**config.mk**
```make
export PLATFORM = ihp-sg13g2
export DESIGN_NAME = blackjack_ctrl
export DESIGN_NICKNAME = d
export VERILOG_FILES = /design/src/rtl/blackjack_pkg.sv /design/src/rtl/card_lfsr.sv /design/src/rtl/blackjack_ctrl.sv
export SDC_FILE = /design/constraint.sdc
export NUM_CORES = 1
export LEC_CHECK = 0
export BUFFER_PORTS_ARGS = -buffer_cell sg13g2_buf_4
export CAP_MARGIN = 5
export CORE_MARGIN = 25
export CORE_UTILIZATION = 60
export CTS_CLUSTER_SIZE = 5
export DETAILED_ROUTE_END_ITERATION = 12
export PLACE_DENSITY = 0.83
export SLEW_MARGIN = 20
export SYNTH_ARGS = -nofsm -noshare
export SYNTH_HDL_FRONTEND = slang
export SYNTH_HIERARCHICAL = 1
export SYNTH_SLANG_ARGS = --single-unit
```
**constraint.sdc**
```tcl
create_clock -name clk -period 2.65 [get_ports clk]
set_clock_uncertainty 0.15 [all_clocks]
set_input_delay 0 -clock clk [delete_from_list [all_inputs] [get_ports clk]]
set_output_delay 0 -clock clk [all_outputs]
set_load 0.02 [all_outputs]
```
**src/rtl/blackjack_pkg.sv**
```systemverilog
`default_nettype none
// ============================================================================
//  Module   : blackjack_pkg
//  Purpose  : Shared constants, state encoding and helper functions for the
//             blackjack controller and its card source.
//  Ports    : none (package)
//  Revision : 1.0 - initial release
// ============================================================================
package blackjack_pkg;

   // Game constants
   localparam logic [5:0] BJ_TARGET = 6'd21;
   localparam logic [5:0] ACE_BONUS = 6'd10;
   localparam logic [3:0] FACE_CAP  = 4'd10;

   // Controller state encoding
   typedef logic [1:0] state_t;
   localparam state_t ST_IDLE  = 2'd0;
   localparam state_t ST_DEAL1 = 2'd1;
   localparam state_t ST_HITS  = 2'd2;
   localparam state_t ST_DONE  = 2'd3;

   // Folds any raw 4-bit value into a legal card value 1..10.
   // Zero and everything above the face cap count as a face card.
   function automatic logic [3:0] cap_card(input logic [3:0] raw);
      cap_card = ((raw == 4'd0) || (raw > FACE_CAP)) ? FACE_CAP : raw;
   endfunction

   // Effective total: an ace counts 11 whenever that does not bust the hand.
   function automatic logic [5:0] eff_sum(input logic [5:0] hard, input logic ace);
      eff_sum = (ace && (hard <= 6'd11)) ? (hard + ACE_BONUS) : hard;
   endfunction

endpackage
`default_nettype wire

```
**src/rtl/card_lfsr.sv**
```systemverilog
`default_nettype none
// ============================================================================
//  Module   : card_lfsr
//  Purpose  : Free-running 4-bit LFSR (x^4+x^3+1) mapped to card values 1..10.
//  Ports    : clk  - clock
//             rst  - synchronous active-high reset, loads SEED
//             card - card value derived from the current LFSR state
//  Revision : 1.0 - initial release
// ============================================================================
module card_lfsr
   import blackjack_pkg::*;
#(
   parameter logic [3:0] SEED = 4'b0001
) (
   input  logic       clk,
   input  logic       rst,
   output logic [3:0] card
);

   logic [3:0] lfsr;

   // Shift left, feedback from the two top taps; the all-zero state is never
   // reached from a nonzero seed, so the period is 15.
   always_ff @(posedge clk) begin
      if (rst) begin
         lfsr <= SEED;
      end else begin
         lfsr <= {lfsr[2:0], lfsr[3] ^ lfsr[2]};
      end
   end

   always_comb begin
      card = cap_card(lfsr);
   end

endmodule
`default_nettype wire

```
**src/rtl/blackjack_ctrl.sv**
```systemverilog
`default_nettype none
// ============================================================================
//  Module   : blackjack_ctrl
//  Purpose  : Four-card blackjack hand controller. Accepts draw pulses in
//             order, accumulates the hand and reports win/lose.
//  Ports    : clk, rst          - clock, synchronous active-high reset
//             card_os[3:0]      - one-cycle draw pulses, bit0 = first card
//             ext_card_en       - use ext_card instead of the LFSR
//             ext_card[3:0]     - external card value (1..10, others -> 10)
//             win_pulse/lose_pulse - one-cycle result strobes
//             win/lose          - latched result levels
//             hand_sum[5:0]     - effective hand total
//             card_cnt[2:0]     - cards accepted (0..4)
//             last_card[3:0]    - most recently accepted card
//  Revision : 1.0 - initial release
// ============================================================================
module blackjack_ctrl
   import blackjack_pkg::*;
#(
   parameter logic [3:0] LFSR_SEED = 4'b0001
) (
   input  logic       clk,
   input  logic       rst,
   input  logic [3:0] card_os,
   input  logic       ext_card_en,
   input  logic [3:0] ext_card,
   output logic       win_pulse,
   output logic       lose_pulse,
   output logic       win,
   output logic       lose,
   output logic [5:0] hand_sum,
   output logic [2:0] card_cnt,
   output logic [3:0] last_card
);

   state_t     state;
   logic [5:0] hard;
   logic       ace;

   logic [3:0] lfsr_card;
   logic [3:0] card;
   logic       accept;
   logic       fresh;
   logic [5:0] base_hard;
   logic       base_ace;
   logic [2:0] base_cnt;
   logic [5:0] new_hard;
   logic       new_ace;
   logic [2:0] new_cnt;
   logic [5:0] new_sum;
   logic       res_win;
   logic       res_lose;

   card_lfsr #(
      .SEED (LFSR_SEED)
   ) u_card_lfsr (
      .clk  (clk),
      .rst  (rst),
      .card (lfsr_card)
   );

   always_comb begin
      card = ext_card_en ? cap_card(ext_card) : lfsr_card;
   end

   // Only the bit the current state is waiting for can be accepted.
   always_comb begin
      accept = 1'b0;
      case (state)
         ST_IDLE  : accept = card_os[0];
         ST_DEAL1 : accept = card_os[1];
         ST_HITS  : accept = ((card_cnt == 3'd2) && card_os[2]) ||
                             ((card_cnt == 3'd3) && card_os[3]);
         ST_DONE  : accept = card_os[0];
         default  : accept = 1'b0;
      endcase
   end

   // A first card (from IDLE or DONE) starts from an empty hand.
   always_comb begin
      fresh     = (state == ST_IDLE) || (state == ST_DONE);
      base_hard = fresh ? 6'd0 : hard;
      base_ace  = fresh ? 1'b0 : ace;
      base_cnt  = fresh ? 3'd0 : card_cnt;
      new_hard  = base_hard + {2'b00, card};
      new_ace   = base_ace | (card == 4'd1);
      new_cnt   = base_cnt + 3'd1;
      new_sum   = eff_sum(new_hard, new_ace);
      res_win   = (new_cnt >= 3'd2) && (new_sum == BJ_TARGET);
      res_lose  = (new_cnt >= 3'd2) && !res_win &&
                  ((new_sum > BJ_TARGET) || (new_cnt == 3'd4));
   end

   always_ff @(posedge clk) begin
      if (rst) begin
         state      <= ST_IDLE;
         hard       <= 6'd0;
         ace        <= 1'b0;
         card_cnt   <= 3'd0;
         last_card  <= 4'd0;
         win        <= 1'b0;
         lose       <= 1'b0;
         win_pulse  <= 1'b0;
         lose_pulse <= 1'b0;
      end else begin
         win_pulse  <= 1'b0;
         lose_pulse <= 1'b0;
         if (accept) begin
            hard       <= new_hard;
            ace        <= new_ace;
            card_cnt   <= new_cnt;
            last_card  <= card;
            win_pulse  <= res_win;
            lose_pulse <= res_lose;
            // Levels are rewritten on every accepted card: cleared when a new
            // game begins, set when this card decides the hand.
            win        <= res_win;
            lose       <= res_lose;
            if (res_win || res_lose) begin
               state <= ST_DONE;
            end else if (fresh) begin
               state <= ST_DEAL1;
            end else begin
               state <= ST_HITS;
            end
         end
      end
   end

   always_comb begin
      hand_sum = eff_sum(hard, ace);
   end

endmodule
`default_nettype wire

```
======== Word level (Yosys, flattened, before mapping) ========
Index checks and enable logic that the tools add are counted.
operators by class
  equal/unequal tests ..................... 8
  add/sub/neg operators ................... 4
  mux-type cells .......................... 11
  $lt $le $gt $ge ......................... 6
  bitwise logic cells ..................... 3
  reduce and logical (&&, ||, !) cells .... 19
operators with widths
  kind                                                                              number
  6-bit two-way mux                                                                 3
  6-bit by 4-bit adder with 6-bit output, second input constant                     2
  6-bit by 4-bit less-or-equal comparator with 1-bit output, second input constant  2
  4-bit two-way mux                                                                 3
  4-bit greater-than comparator, second input constant                              2
  4-bit logical NOT                                                                 2
  1-bit logical AND                                                                 7
  6-bit by 4-bit adder with 6-bit output                                            1
  3-bit by 2-bit == test with 1-bit output, second input constant                   2
  6-bit by 5-bit == test with 1-bit output, second input constant                   1
  6-bit by 5-bit greater-than comparator with 1-bit output, second input constant   1
  1-bit logical OR                                                                  6
  2-bit == test, second input constant                                              2
  4-bit by 1-bit == test with 1-bit output, second input constant                   1
  2-bit two-way mux                                                                 2
  2-bit OR reduction                                                                2
  3-bit by 1-bit adder with 3-bit output, second input constant                     1
  3-bit == test, second input constant                                              1
  3-bit by 2-bit >= comparator with 1-bit output, second input constant             1
  3-bit two-way mux                                                                 1
  1-bit one-hot mux with 3 select lines                                             1
  2-bit by 1-bit == test with 1-bit output, second input constant                   1
  2-bit logical NOT                                                                 1
  1-bit logical NOT                                                                 1
  4 further kinds                                                                   4
word-level totals
  register bits after elaboration ......... 24
  bits of input ports ..................... 11
  word-level logic and storage cells ...... 61

======== Logic depth before layout (Yosys ltp) ========
Gate-level depths: netlist (run 1).
  depth in word-level cells ............... 15
  mapped depth ............................ 14
  depth with buffers taken out ............ 12

======== By module ========
Netlist (run 1), hierarchy kept.
by module, submodules not included
  module          cells each  instances  sequential area each (um^2)  area an instance (um^2)
  blackjack_ctrl  263         1          979.8                        3392.7
  card_lfsr       18          1          196.0                        328.4

======== Worst setup path after synthesis (run 1) ========
No wires, ideal clock.
  path type ............................... flip-flop to flip-flop
  start point ............................. register u_card_lfsr.lfsr[2]
  end point ............................... register state[0]
  library setup time ...................... 0.117 ns
  clock period less this slack ............ 2.145 ns
  setup slack ............................. 0.505 ns
  cell stages (with the launch flop) ...... 15
  data arrival time ....................... 1.878 ns
  data required time ...................... 2.383 ns
  path through ............................ dfrbpq_1 > o21ai_1 > and2_1 > nor2b_1 > a21o_1 > buf_2 > a221oi_1 > or3_1 > buf_4 > o21ai_1 > nand3_1 > or4_1 > a221oi_1 > a21o_1 > a21o_1
on the way
  word-level cells in the longest chain between the ends .. 15
ends and longest elaborated chain
  what                                                                                                              RTL line                                    text
  start, declared                                                                                                   card_lfsr.sv:20                             logic [3:0] lfsr;
  start signal, assigned                                                                                            card_lfsr.sv:28                             lfsr <= {lfsr[2:0], lfsr[3] ^ lfsr[2]};
  4-bit greater-than comparator or 4-bit logical NOT (tied branches)                                                blackjack_pkg.sv:26                         cap_card = ((raw == 4'd0) || (raw > FACE_CAP)) ? FACE_CAP : raw;
  1-bit logical OR *                                                                                                blackjack_pkg.sv:26
  4-bit two-way mux *                                                                                               blackjack_pkg.sv:26
  named net lfsr_card[0]                                                                                            blackjack_ctrl.sv:40                        logic [3:0] lfsr_card;
  4-bit two-way mux *                                                                                               blackjack_ctrl.sv:63                        card = ext_card_en ? cap_card(ext_card) : lfsr_card;
  6-bit by 4-bit adder with 6-bit output or 4-bit by 1-bit == test with 1-bit output (tied branches)                blackjack_ctrl.sv:85, blackjack_ctrl.sv:86
  6-bit by 4-bit less-or-equal comparator with 1-bit output or 1-bit bitwise OR (tied branches)                     blackjack_pkg.sv:31, blackjack_ctrl.sv:86
  1-bit logical AND                                                                                                 blackjack_pkg.sv:31                         eff_sum = (ace && (hard <= 6'd11)) ? (hard + ACE_BONUS) : hard;
  6-bit two-way mux *                                                                                               blackjack_pkg.sv:31
  parallel branches: the longest is 5 deep, another holds 6-bit by 5-bit greater-than comparator with 1-bit output  -
  1-bit logical OR *                                                                                                blackjack_ctrl.sv:119                       if (res_win || res_lose) begin
  2-bit two-way mux *                                                                                               blackjack_ctrl.sv:119
  end signal, assigned                                                                                              blackjack_ctrl.sv:120                       state <= ST_DONE;
  end signal, assigned                                                                                              blackjack_ctrl.sv:122                       state <= ST_DEAL1;
  end signal, assigned                                                                                              blackjack_ctrl.sv:124                       state <= ST_HITS;
  end, declared                                                                                                     blackjack_ctrl.sv:36                        state_t state;
Mark *: on every way through the listed nets, which the timed path passes.
A chain may end at the register's enable or synchronous reset.

======== Final worst setup path (run 1) ========
Ends and elaborated chain as after synthesis.

==> results of run 1 <==
[registers in the layout, summed over array words and instances, names as in the netlist]
name,cells
lose,1
ace,1
hard,6
card_cnt,3
state,2
last_card,4
u_card_lfsr/lfsr,4
win,1
lose_pulse,1
win_pulse,1
[worst register-to-register path: cells and delay by family (launching register included)]
kind	cells	stage delay [ns]
simple gates	5	0.72
buf+inv	1	0.16
flops	1	0.23
compound gates	7	1.05
[logic make-up (layout without fill, tap and decap cells)]
kind of cell,count (synthesis),count (layout),share of synthesized area
simple gates,143,143,0.349
compound gates,67,67,0.193
buf+inv,31,61,0.0770
flops,24,24,0.316
xor+xnor,7,7,0.0273
mux,7,7,0.0341
other cells,2,24,0.00390
[layout by cell type, fill, tap and decap left out]
| cell type | Yosys | routed |
|---|---|---|
| a21oi_2 | 1 | 1 |
| a21o_1 | 9 | 9 |
| or2_1 | 1 | 1 |
| and4_1 | 1 | 1 |
| nor3_1 | 14 | 14 |
| mux2_1 | 7 | 7 |
| o21ai_1 | 15 | 15 |
| and3_1 | 5 | 5 |
| nor2_1 | 36 | 36 |
| nand2b_1 | 11 | 11 |
| a21oi_1 | 24 | 24 |
| and2_1 | 10 | 10 |
| xor2_1 | 3 | 3 |
| and4_2 | 3 | 3 |
| tiehi | 2 | 24 |
| buf_4 | 3 | 32 |
| or4_1 | 1 | 1 |
| or3_1 | 4 | 4 |
| nor2b_1 | 12 | 12 |
| buf_2 | 3 | 1 |
| nor4_1 | 2 | 2 |
| nand3b_1 | 7 | 7 |
| a22oi_1 | 7 | 7 |
| or4_2 | 1 | 1 |
| nand3_1 | 7 | 7 |
| buf_1 | 14 | 17 |
| xnor2_1 | 4 | 4 |
| dfrbpq_1 | 24 | 24 |
| or2_2 | 1 | 1 |
| dlygate4sd3_1 | 0 | 3 |
| nor2b_2 | 2 | 2 |
| inv_1 | 8 | 8 |
| a221oi_1 | 11 | 11 |
| nand2_1 | 25 | 25 |
[metrics by stage]
step	hold WS, ns	util
2_1_floorplan	-0.0972	-
3_3_place_gp	0.0539	0.703
3_5_place_dp	0.0582	0.703
4_1_cts	0.0254	0.724
5_1_grt	0.0486	0.724
6_report	0.0275	0.724
[where the power goes]
part           internal, W  total (W)  switching [W]
Sequential        0.000523   0.000546      0.0000228
Clock            0.0000697   0.000149      0.0000795
Combinational     0.000127   0.000293       0.000166
[routing by layer]
metal   routed length (microns)  global-route usage  up-vias
Metal3                     3120              0.0973       83
Metal2                     3750               0.164      926
Metal1                        -                   -     1077
Metal5                       29                   0        -
Metal4                      381            0.000856        4
[final timing paths]
kind	slack, ns	end	cells past startpoint	from
setup / recovery	0.24	state[0]	13	u_card_lfsr/lfsr[2]
hold / removal	0.03	state[0]	6	card_os[0]
setup reg to reg	0.24	state[0]	13	u_card_lfsr/lfsr[2]
hold reg to reg	0.16	last_card[0]	2	last_card[0]
[what timing repair did]
action | CTS | global route
gates resized for setup | 0 | 1
endpoints found under the hold margin | 11 | 0
setup endpoints to repair | 0 | 2
hold buffers | 3 | 0
[layout make-up]
cell class / count / area share
Inverter: 8 / 0.0102
Multi-Input combinational cell: 224 / 0.524
Clock buffer: 5 / 0.0169
Timing Repair Buffer: 48 / 0.134
Sequential cell: 24 / 0.274
Tie cell: 24 / 0.0407
==> metrics, run 1 <==
Max VDD drop 4120 uV; setup TNS 0 ns; first-pass GRT wire length 12100 microns; syn avg cell area 13.2 sq um; initial DRC count 196; most frequent cell after synthesis nor2_1; Max-slew headroom 0.820; number of global-route vias before repair 2039; synthesized area 0.00372 sq mm; FMAX 415 MHz; DPL Wire Length 5840 microns; Hold Crit Class in -> reg; Synth Register Bits 24; # port buffers 27; Num CTS Buffers 5; pre-CTS setup slack 0.285 ns; clock sinks 24; largest net degree at the start of global routing 9; CP Data Arrival Time 2.34 ns; Pins Over Slew Limit 0; CP startpoint kind register; Slowest cell on crit path dfrbpq_1; filler-free cell count of the finished design 333; vias per inst 6.28; delay-heaviest family, CP compound AO/OA/AOI/OAI gates; worst setup slack after layout 0.237 ns; core area 0.00591 sq mm; # rows 20; die area 0.0166 sq mm; crit-path cells o21ai_1 -> and2_1 -> nor2b_1 -> a21o_1 -> and3_1 -> a221oi_1 -> buf_2 -> o21ai_1 -> nand3_1 -> or4_1 -> a221oi_1 -> a21o_1 -> a21o_1; min Tclk post-route 2.41 ns; Tcrit/Tclk final 0.910; Overall Global Routing Usage 0.0635; CP Max Fanout 8; cell type with the highest aggregate area in the netlist dfrbpq_1; antenna diode count 0; max incr delay on CP 0.23 ns; Buf+Inv Stages, Crit Path 1; CTS tree built; RSZ-0062 raised after global routing no; Hold Violations, Final 0; Worst setup EP type register; Lkg Pwr 121 nW; drt wl/cell 21.9 microns; share of cells above drive strength 1 0.123; post-synth top area share 0.316; RePlAce Congestion 0.537; final setup fails 0; critical path type reg -> reg; Worst Tran Pin Value 0.451 ns; Synth warnings 4; Clk pin slew, worst setup/hold paths 0.05 ns; Top FF cell, synth dfrbpq_1; final instance area 0.00428 sq mm; Area Growth Syn to Fin 15.1%; Die Y-Extent 129 microns; WL final 7280 microns; antenna violations before repair 0; final net count 346; number of remaining DRC errors 0; critical path's most frequent cell a21o_1; overall power 0.000988 W; # IOs 28; Placed Area 0.00416 sq mm; DP Cell Count 325; Syn Inst Count 281; Commonest cells post-synth 36 x nor2_1, 25 x nand2_1, 24 x a21oi_1, 24 x dfrbpq_1, 15 x o21ai_1; post-synthesis sequential area ratio 0.316; CTS Buffer Depth 2; Overflow after GRT 0; H-tree Lvls 2; die width 129 microns; initial core utilization 0.629; status finished, final reports clean; synth unique cells 34; CP Data Required Time 2.58 ns; fill count 305; max-fanout violation count 0; Max-Cap Viols 0; Clock Latency Late Sink 0.20 ns; FF+latch area 0.00118 sq mm; footprint of the multi-input gates 0.00224 sq mm; CTS Root Cell buf_4; pwr dens 231 mW/mm^2; Tap Cells 0; drt pass-1 iters 4; Setup Buffers After CTS 0; ranking of synthesized cells by area dfrbpq_1 32%, nor2_1 7.0%, a21oi_1 5.9%; total number of vias 2090; Routed Antenna Nets 0
No activity file was read; power rests on OpenSTA's default activity.
==> run 2: changes to the inputs <==
--- a/config.mk
+++ b/config.mk
@@ -5,13 +5,14 @@
 export SDC_FILE = /design/constraint.sdc
 export NUM_CORES = 1
 export LEC_CHECK = 0
-export BUFFER_PORTS_ARGS = -buffer_cell sg13g2_buf_4
+export ABC_AREA = 1
+export BUFFER_PORTS_ARGS = -buffer_cell sg13g2_buf_2
 export CAP_MARGIN = 5
 export CORE_MARGIN = 25
-export CORE_UTILIZATION = 60
+export CORE_UTILIZATION = 57
 export CTS_CLUSTER_SIZE = 5
 export DETAILED_ROUTE_END_ITERATION = 12
-export PLACE_DENSITY = 0.83
+export PLACE_DENSITY = 0.81
 export SLEW_MARGIN = 20
 export SYNTH_ARGS = -nofsm -noshare
 export SYNTH_HDL_FRONTEND = slang
==> run 2 against run 1 <==
Compared with the run above: clock power barely moved; synthesized cell count fell by 19%; synthesized area fell by 21%; global-route usage fell by 1.2 points; final cell count fell by 15%; first-iteration DRC count fell by 73%; critical endpoint unchanged; hold slack got worse by 0.022 ns; non-clock buffer count fell by 15; combinational power rose by 6.8%; highest routed layer is now Metal4.
==> metrics, run 2 <==
status finished, final reports clean (unchanged); max reg flops 6 (unchanged); Max VDD drop 8750 uV (was 4120 uV); Hold Crit Class in -> reg (unchanged); CTS tree built (unchanged); Die Y-Extent 122 microns (was 129 microns); Pins Over Slew Limit 0 (unchanged); H-tree Lvls 2 (unchanged); # rows 18 (was 20); internal cell power 0.000742 W (was 0.000720 W); largest net degree at the start of global routing 9 (unchanged); commonest cells after routing, fill and taps aside 50 x nand2_1, 29 x inv_1, 27 x buf_2 (was 36 x nor2_1, 32 x buf_4, 25 x nand2_1); FMAX 456 MHz (was 415 MHz); synth unique cells 25 (was 34); Worst Tran Pin Value 0.233 ns (was 0.451 ns); pwr dens 306 mW/mm^2 (was 231 mW/mm^2); switching share of power 0.291 (was 0.272); Largest regs hard (6), last_card (4), u_card_lfsr/lfsr (4) (unchanged); core area 0.00483 sq mm (was 0.00591 sq mm); combinational share of power 0.299 (was 0.297); Syn Inst Count 228 (was 281); synthesized area 0.00293 sq mm (was 0.00372 sq mm); Clock Latency Late Sink 0.20 ns (about the same); CP Data Arrival Time 2.13 ns (was 2.34 ns); final setup fails 0 (unchanged); initial core utilization 0.606 (was 0.629); die width 122 microns (was 129 microns); Routed Antenna Nets 0 (unchanged); commonest non-fill, non-tap cell in the layout nand2_1 (was nor2_1); RePlAce Congestion 0.481 (was 0.537); Area Growth Syn to Fin 16.8% (was 15.1%); max incr delay on CP 0.22 ns (was 0.23 ns); drt pass-1 iters 4 (unchanged); DPL Wire Length 4270 microns (was 5840 microns); Lkg Pwr 102 nW (was 121 nW); CP startpoint kind register (unchanged); ranking of synthesized cells by area dfrbpq_1 40%, nand2_1 12%, o21ai_1 6.8% (was dfrbpq_1 32%, nor2_1 7.0%, a21oi_1 5.9%); antenna violations before repair 0 (unchanged); sequential share of power 0.561 (was 0.552); Max-slew headroom 0.907 (was 0.820); CP Data Required Time 2.58 ns (about the same); number of remaining DRC errors 0 (unchanged); Max-Cap Viols 0 (unchanged); Hold Violations, Final 0 (unchanged); Num CTS Buffers 5 (unchanged); cell type with the highest aggregate area in the netlist dfrbpq_1 (unchanged); Commonest cells post-synth 50 x nand2_1, 29 x inv_1, 24 x dfrbpq_1, 22 x o21ai_1, 20 x nor2_1 (was 36 x nor2_1, 25 x nand2_1, 24 x a21oi_1, 24 x dfrbpq_1, 15 x o21ai_1); CTS Root Cell buf_4 (unchanged); fill count 260 (was 305); antenna diode count 0 (unchanged); WL final 5120 microns (was 7280 microns); final net count 297 (was 346); Slowest cell on crit path dfrbpq_1 (unchanged); Synth warnings 4 (unchanged); clock power share 0.140 (was 0.151); most frequent cell after synthesis nand2_1 (was nor2_1); Setup Buffers After CTS 0 (unchanged); Overall Global Routing Usage 0.0519 (was 0.0635); # IOs 28 (unchanged); initial DRC count 52 (was 196); die area 0.0148 sq mm (was 0.0166 sq mm); Synth Register Bits 24 (unchanged); CTS resizes 0 (unchanged); Tap Cells 0 (unchanged); Top reg by flops hard (unchanged); Worst setup EP type register (unchanged); CP Max Fanout 7 (was 8); first-pass GRT wire length 8520 microns (was 12100 microns); critical path type reg -> reg (unchanged); setup TNS 0 ns (unchanged); clock sinks 24 (unchanged); post-synth top area share 0.401 (was 0.316); critical path's most frequent cell nand2_2 (was a21o_1); Net Sw Power 0.000305 W (was 0.000268 W); max-fanout violation count 0 (unchanged); RSZ-0062 raised after global routing no (unchanged); CTS Buffer Depth 2 (unchanged); hold buffer count at CTS 2 (was 3); overall power 0.00105 W (was 0.000988 W); crit-path cells inv_2 -> nand2b_1 -> nand2_2 -> buf_1 -> nor2_1 -> nor2b_2 -> a21oi_2 -> nor2_2 -> nor2_1 -> nor2b_2 -> nor2_2 -> nand2_2 -> nand2_2 -> nor2_2 -> nand3_1 -> nand2_1 -> nand2_2 -> nor2_2 -> nand2_2 -> nand2_2 -> nor2_2 -> nor2b_2 -> nand2_1 (was o21ai_1 -> and2_1 -> nor2b_1 -> a21o_1 -> and3_1 -> a221oi_1 -> buf_2 -> o21ai_1 -> nand3_1 -> or4_1 -> a221oi_1 -> a21o_1 -> a21o_1); drt wl/cell 18.0 microns (was 21.9 microns); Clk pin slew, worst setup/hold paths 0.05 ns (about the same); min Tclk post-route 2.19 ns (was 2.41 ns); share of cells above drive strength 1 0.243 (was 0.123); number of global-route vias before repair 1496 (was 2039); syn avg cell area 12.9 sq um (was 13.2 sq um); vias per inst 5.15 (was 6.28); Tcrit/Tclk final 0.828 (was 0.910); # port buffers 27 (unchanged); Top FF cell, synth dfrbpq_1 (unchanged); Overflow after GRT 0 (unchanged); total number of vias 1463 (was 2090); post-synthesis sequential area ratio 0.401 (was 0.316)
[run 2: changes by cell type after synthesis, sizes merged, moves of 10 or more]
cell | previous run | this run
a21oi | 25 | 9
a221oi | 11 | 0
and2 | 10 | 0
buf | 23 | 4
inv | 8 | 35
nand2 | 25 | 60
nor3 | 14 | 3
[run 2: worst max-delay path: cells and delay by family (launching register included)]
| family | cells | cell delay (ns) |
|---|---|---|
| AND/OR/NAND/NOR | 20 | 1.40 |
| buffers and inverters | 2 | 0.19 |
| AO/OA/AOI/OAI | 1 | 0.10 |
| flip-flops | 1 | 0.22 |
[run 2: layout make-up]
class                   instances  area, sq um  area share
inverters                      35          205      0.0599
clock buffers                   5         72.6      0.0212
multi-input cells             163         1490       0.435
repair buffers                 33          307      0.0896
flip-flops and latches         24         1180       0.344
tie cells                      24          174      0.0509
[run 2: per-layer routing]
metal	vias up	global-route usage	wire length, microns
Metal5	-	0	0
Metal2	621	0.138	2800
Metal4	0	0	154
Metal1	811	-	-
Metal3	31	0.0769	2160
[run 2: path summary, 6_finish.rpt]
check | from | to | slack, ns | cells past startpoint
worst max-delay path | state[0] | state[0] | 0.46 | 23
worst min-delay path | card_os[0] | hard[0] | 0.006 | 6
worst min register to register | last_card[3] | last_card[3] | 0.14 | 2
worst max register to register | state[0] | state[0] | 0.46 | 23
[run 2: cells by family (layout without fill, tap and decap cells)]
group           Yosys count  in the layout  share of synthesized area
buf+inv                  39             73                     0.0861
simple gates            120            120                      0.352
other cells               2             24                    0.00495
xor+xnor                  8              8                     0.0396
compound gates           35             35                      0.116
flops                    24             24                      0.401
[run 2: power groups by stage]
stage               clock network, W  logic [W]  registers, W
floorplan                          0   0.000227      0.000599
global placement                   0   0.000303      0.000591
detailed placement                 0   0.000310      0.000593
CTS                         0.000150   0.000316      0.000586
global route                0.000163   0.000352      0.000591
finish                      0.000147   0.000313      0.000587
[run 2: through the flow]
| step | cells | area, sq um | utilization | hold WS, ns | setup WS (ns) |
|---|---|---|---|---|---|
| 2_1_floorplan | 250 | 3090 | - | -0.0973 | 0.750 |
| 3_3_place_gp | 277 | 3320 | 0.686 | 0.0235 | 0.553 |
| 3_5_place_dp | 277 | 3320 | 0.686 | 0.0249 | 0.483 |
| 4_1_cts | 284 | 3420 | 0.708 | 0.00630 | 0.462 |
| 5_1_grt | 284 | 3420 | 0.708 | 0.0575 | 0.240 |
| 6_report | 284 | 3420 | 0.708 | 0.00595 | 0.457 |
==> run 3: changes to the inputs <==
==> constraint.sdc (replaced) <==
create_clock -name clk -period 2.3 [get_ports clk]
set_clock_uncertainty 0.15 [all_clocks]
set_input_delay 0 -clock clk [delete_from_list [all_inputs] [get_ports clk]]
set_output_delay 0 -clock clk [all_outputs]
set_load 0.02 [all_outputs]
==> run 3 against run 2 <==
Compared with the run above: die area stayed put; highest routed layer unchanged; power is 16% higher; first-iteration DRC count stayed put; largest power group unchanged; hold slack worse by 0.00062 ns; cell area is 2.1% higher; non-clock buffer count is 6 higher; clock power is 12% higher.
==> metrics, run 3 (synthesis results as in run 2) <==
final setup fails 0 (unchanged); end-of-flow core utilization 0.723 (was 0.708); min Tclk post-route 2.09 ns (was 2.19 ns); Crit Reg-Reg Endpoint state[0] (unchanged); drt pass-1 iters 4 (unchanged); core area 0.00483 sq mm (unchanged); share of cells above drive strength 1 0.255 (was 0.243); largest net degree at the start of global routing 9 (unchanged); Largest regs hard (6), last_card (4), u_card_lfsr/lfsr (4) (unchanged); Num CTS Buffers 5 (unchanged); WL final 5100 microns (was 5120 microns); clock sinks 24 (unchanged); WHS Path Cells 5 (was 6); status finished, final reports clean (unchanged); RePlAce Congestion 0.477 (was 0.481); Hold Crit Class in -> reg (unchanged); Tap Cells 0 (unchanged); drt wl/cell 17.6 microns (was 18.0 microns); Overflow after GRT 0 (unchanged); Tcrit/Tclk final 0.907 (was 0.828); initial DRC count 52 (unchanged); Area Growth Syn to Fin 19.2% (was 16.8%); Max VDD drop 3860 uV (was 8750 uV); CTS tree built (unchanged); CP Data Arrival Time 2.01 ns (was 2.13 ns); die area 0.0148 sq mm (unchanged); total number of vias 1493 (was 1463); fill count 266 (was 260); filler-free cell count of the finished design 290 (was 284); max-fanout violation count 0 (unchanged); Clk pin slew, worst setup/hold paths 0.04 ns (was 0.05 ns); vias per inst 5.15 (about the same); antenna violations before repair 0 (unchanged); Max-Cap Viols 0 (unchanged); Worst Tran Pin Value 0.214 ns (was 0.233 ns); max reg flops 6 (unchanged); commonest non-fill, non-tap cell in the layout nand2_1 (unchanged); CTS Buffer Depth 2 (unchanged); FMAX 479 MHz (was 456 MHz); first-pass GRT wire length 8430 microns (was 8520 microns); CP startpoint kind register (unchanged); Placed Area 0.00332 sq mm (unchanged); footprint of the multi-input gates 0.00150 sq mm (was 0.00149 sq mm); Hold Path End last_card[0] (was hard[0]); FF+latch area 0.00118 sq mm (about the same); number of global-route vias before repair 1509 (was 1496); die width 122 microns (unchanged); Die Y-Extent 122 microns (unchanged); CP Data Required Time 2.23 ns (was 2.58 ns); pre-CTS setup slack 0.210 ns (was 0.483 ns); # rows 18 (unchanged); RR Startpoint u_card_lfsr/lfsr[0] (was state[0]); CP Max Fanout 4 (was 7); critical path type reg -> reg (unchanged); Lkg Pwr 95.8 nW (was 102 nW); # port buffers 27 (unchanged); commonest cells after routing, fill and taps aside 49 x nand2_1, 29 x inv_1, 27 x buf_2 (was 50 x nand2_1, 29 x inv_1, 27 x buf_2); Top reg by flops hard (unchanged); final instance area 0.00349 sq mm (was 0.00342 sq mm); # IOs 28 (unchanged); worst setup slack after layout 0.213 ns (was 0.457 ns); pwr dens 346 mW/mm^2 (was 306 mW/mm^2); Overall Global Routing Usage 0.0512 (was 0.0519); Max-slew headroom 0.915 (was 0.907); DP Cell Count 277 (unchanged); Hold Violations, Final 0 (unchanged); Worst setup EP type register (unchanged); H-tree Lvls 2 (unchanged); number of remaining DRC errors 0 (unchanged); initial core utilization 0.606 (unchanged); Pins Over Slew Limit 0 (unchanged); cell depth of the worst flop-to-flop path 21 (was 23); Clock Latency Late Sink 0.19 ns (was 0.20 ns); CTS Root Cell buf_4 (unchanged); hold_sp ext_card[0] (was card_os[0]); antenna diode count 0 (unchanged); Routed Antenna Nets 0 (unchanged); FF-to-FF setup slack 0.21 ns (was 0.46 ns); DPL Wire Length 4140 microns (was 4270 microns); final net count 303 (was 297)
run 3: cell count changes in the layout (fill, tap and decap cells not counted), sizes merged:
| cell | change |
|---|---|
| buf | +5 |
| dlygate4sd3 | +1 |
run 3: final cells by class:
class / count / area share
tie cells: 24 / 0.0499
clock buffers: 5 / 0.0208
multi-input cells: 163 / 0.430
repair buffers: 39 / 0.103
inverters: 35 / 0.0587
flip-flops and latches: 24 / 0.338
run 3: repair_timing:
item                                    in CTS  in global routing
setup buffers                                0                  5
hold buffers                                 3                  0
resized for setup                            0                  5
endpoints found under the setup margin       0                  2
hold endpoints to repair                    11                  0
run 3: how the worst max path moves through the flow:
| stage | from | end | cells after the start |
|---|---|---|---|
| floorplan | u_card_lfsr/lfsr[2] | state[0] | 24 |
| global placement | u_card_lfsr/lfsr[2] | state[0] | 20 |
| detailed placement | u_card_lfsr/lfsr[2] | state[0] | 20 |
| CTS | u_card_lfsr/lfsr[2] | state[0] | 20 |
| global route | u_card_lfsr/lfsr[2] | state[0] | 23 |
| finish | u_card_lfsr/lfsr[0] | state[0] | 21 |
run 3: worst max-delay path, cell delays in order, from the launching register on:
cell,delay [ns]
dfrbpq_2,0.20
nand2_1,0.04
nand3_1,0.10
nand2_1,0.06
nand2_1,0.05
nand2b_1,0.09
nand2_1,0.10
nand2_2,0.08
a21oi_2,0.12
buf_1,0.10
xnor2_1,0.16
nand2_1,0.16
a21oi_1,0.11
nor2_1,0.06
nor2_2,0.06
nand2_2,0.06
nor2_2,0.07
nand2_2,0.07
nand2_2,0.05
nor2_2,0.04
nor2b_2,0.04
nand2_1,0.04
run 3: stage by stage:
stage | hold WS, ns | TNS (ns) | total power, W
detailed placement | 0.0301 | 0 | 0.00103
finish | 0.00532 | 0 | 0.00121
global route | 0.0401 | -0.0142 | 0.00129
floorplan | -0.0973 | 0 | 0.000952
CTS | 0.00768 | 0 | 0.00121
global placement | 0.0252 | 0 | 0.00103
run 3: metal layers:
layer   wire length [microns]  share of wire  vias to the layer above  GRT usage
Metal1                      -              -                      826          -
Metal2                   2800           0.55                      637      0.132
Metal3                   2140           0.42                       30     0.0789
Metal4                    159          0.031                        0          0
Metal5                      0              0                        -          0
run 3: power by group:
part	internal, W	total, W	switching, W
combinational	0.000137	0.000369	0.000232
sequential	0.000646	0.000675	0.0000290
clock	0.0000801	0.000165	0.0000851
total	0.000863	0.00121	0.000346
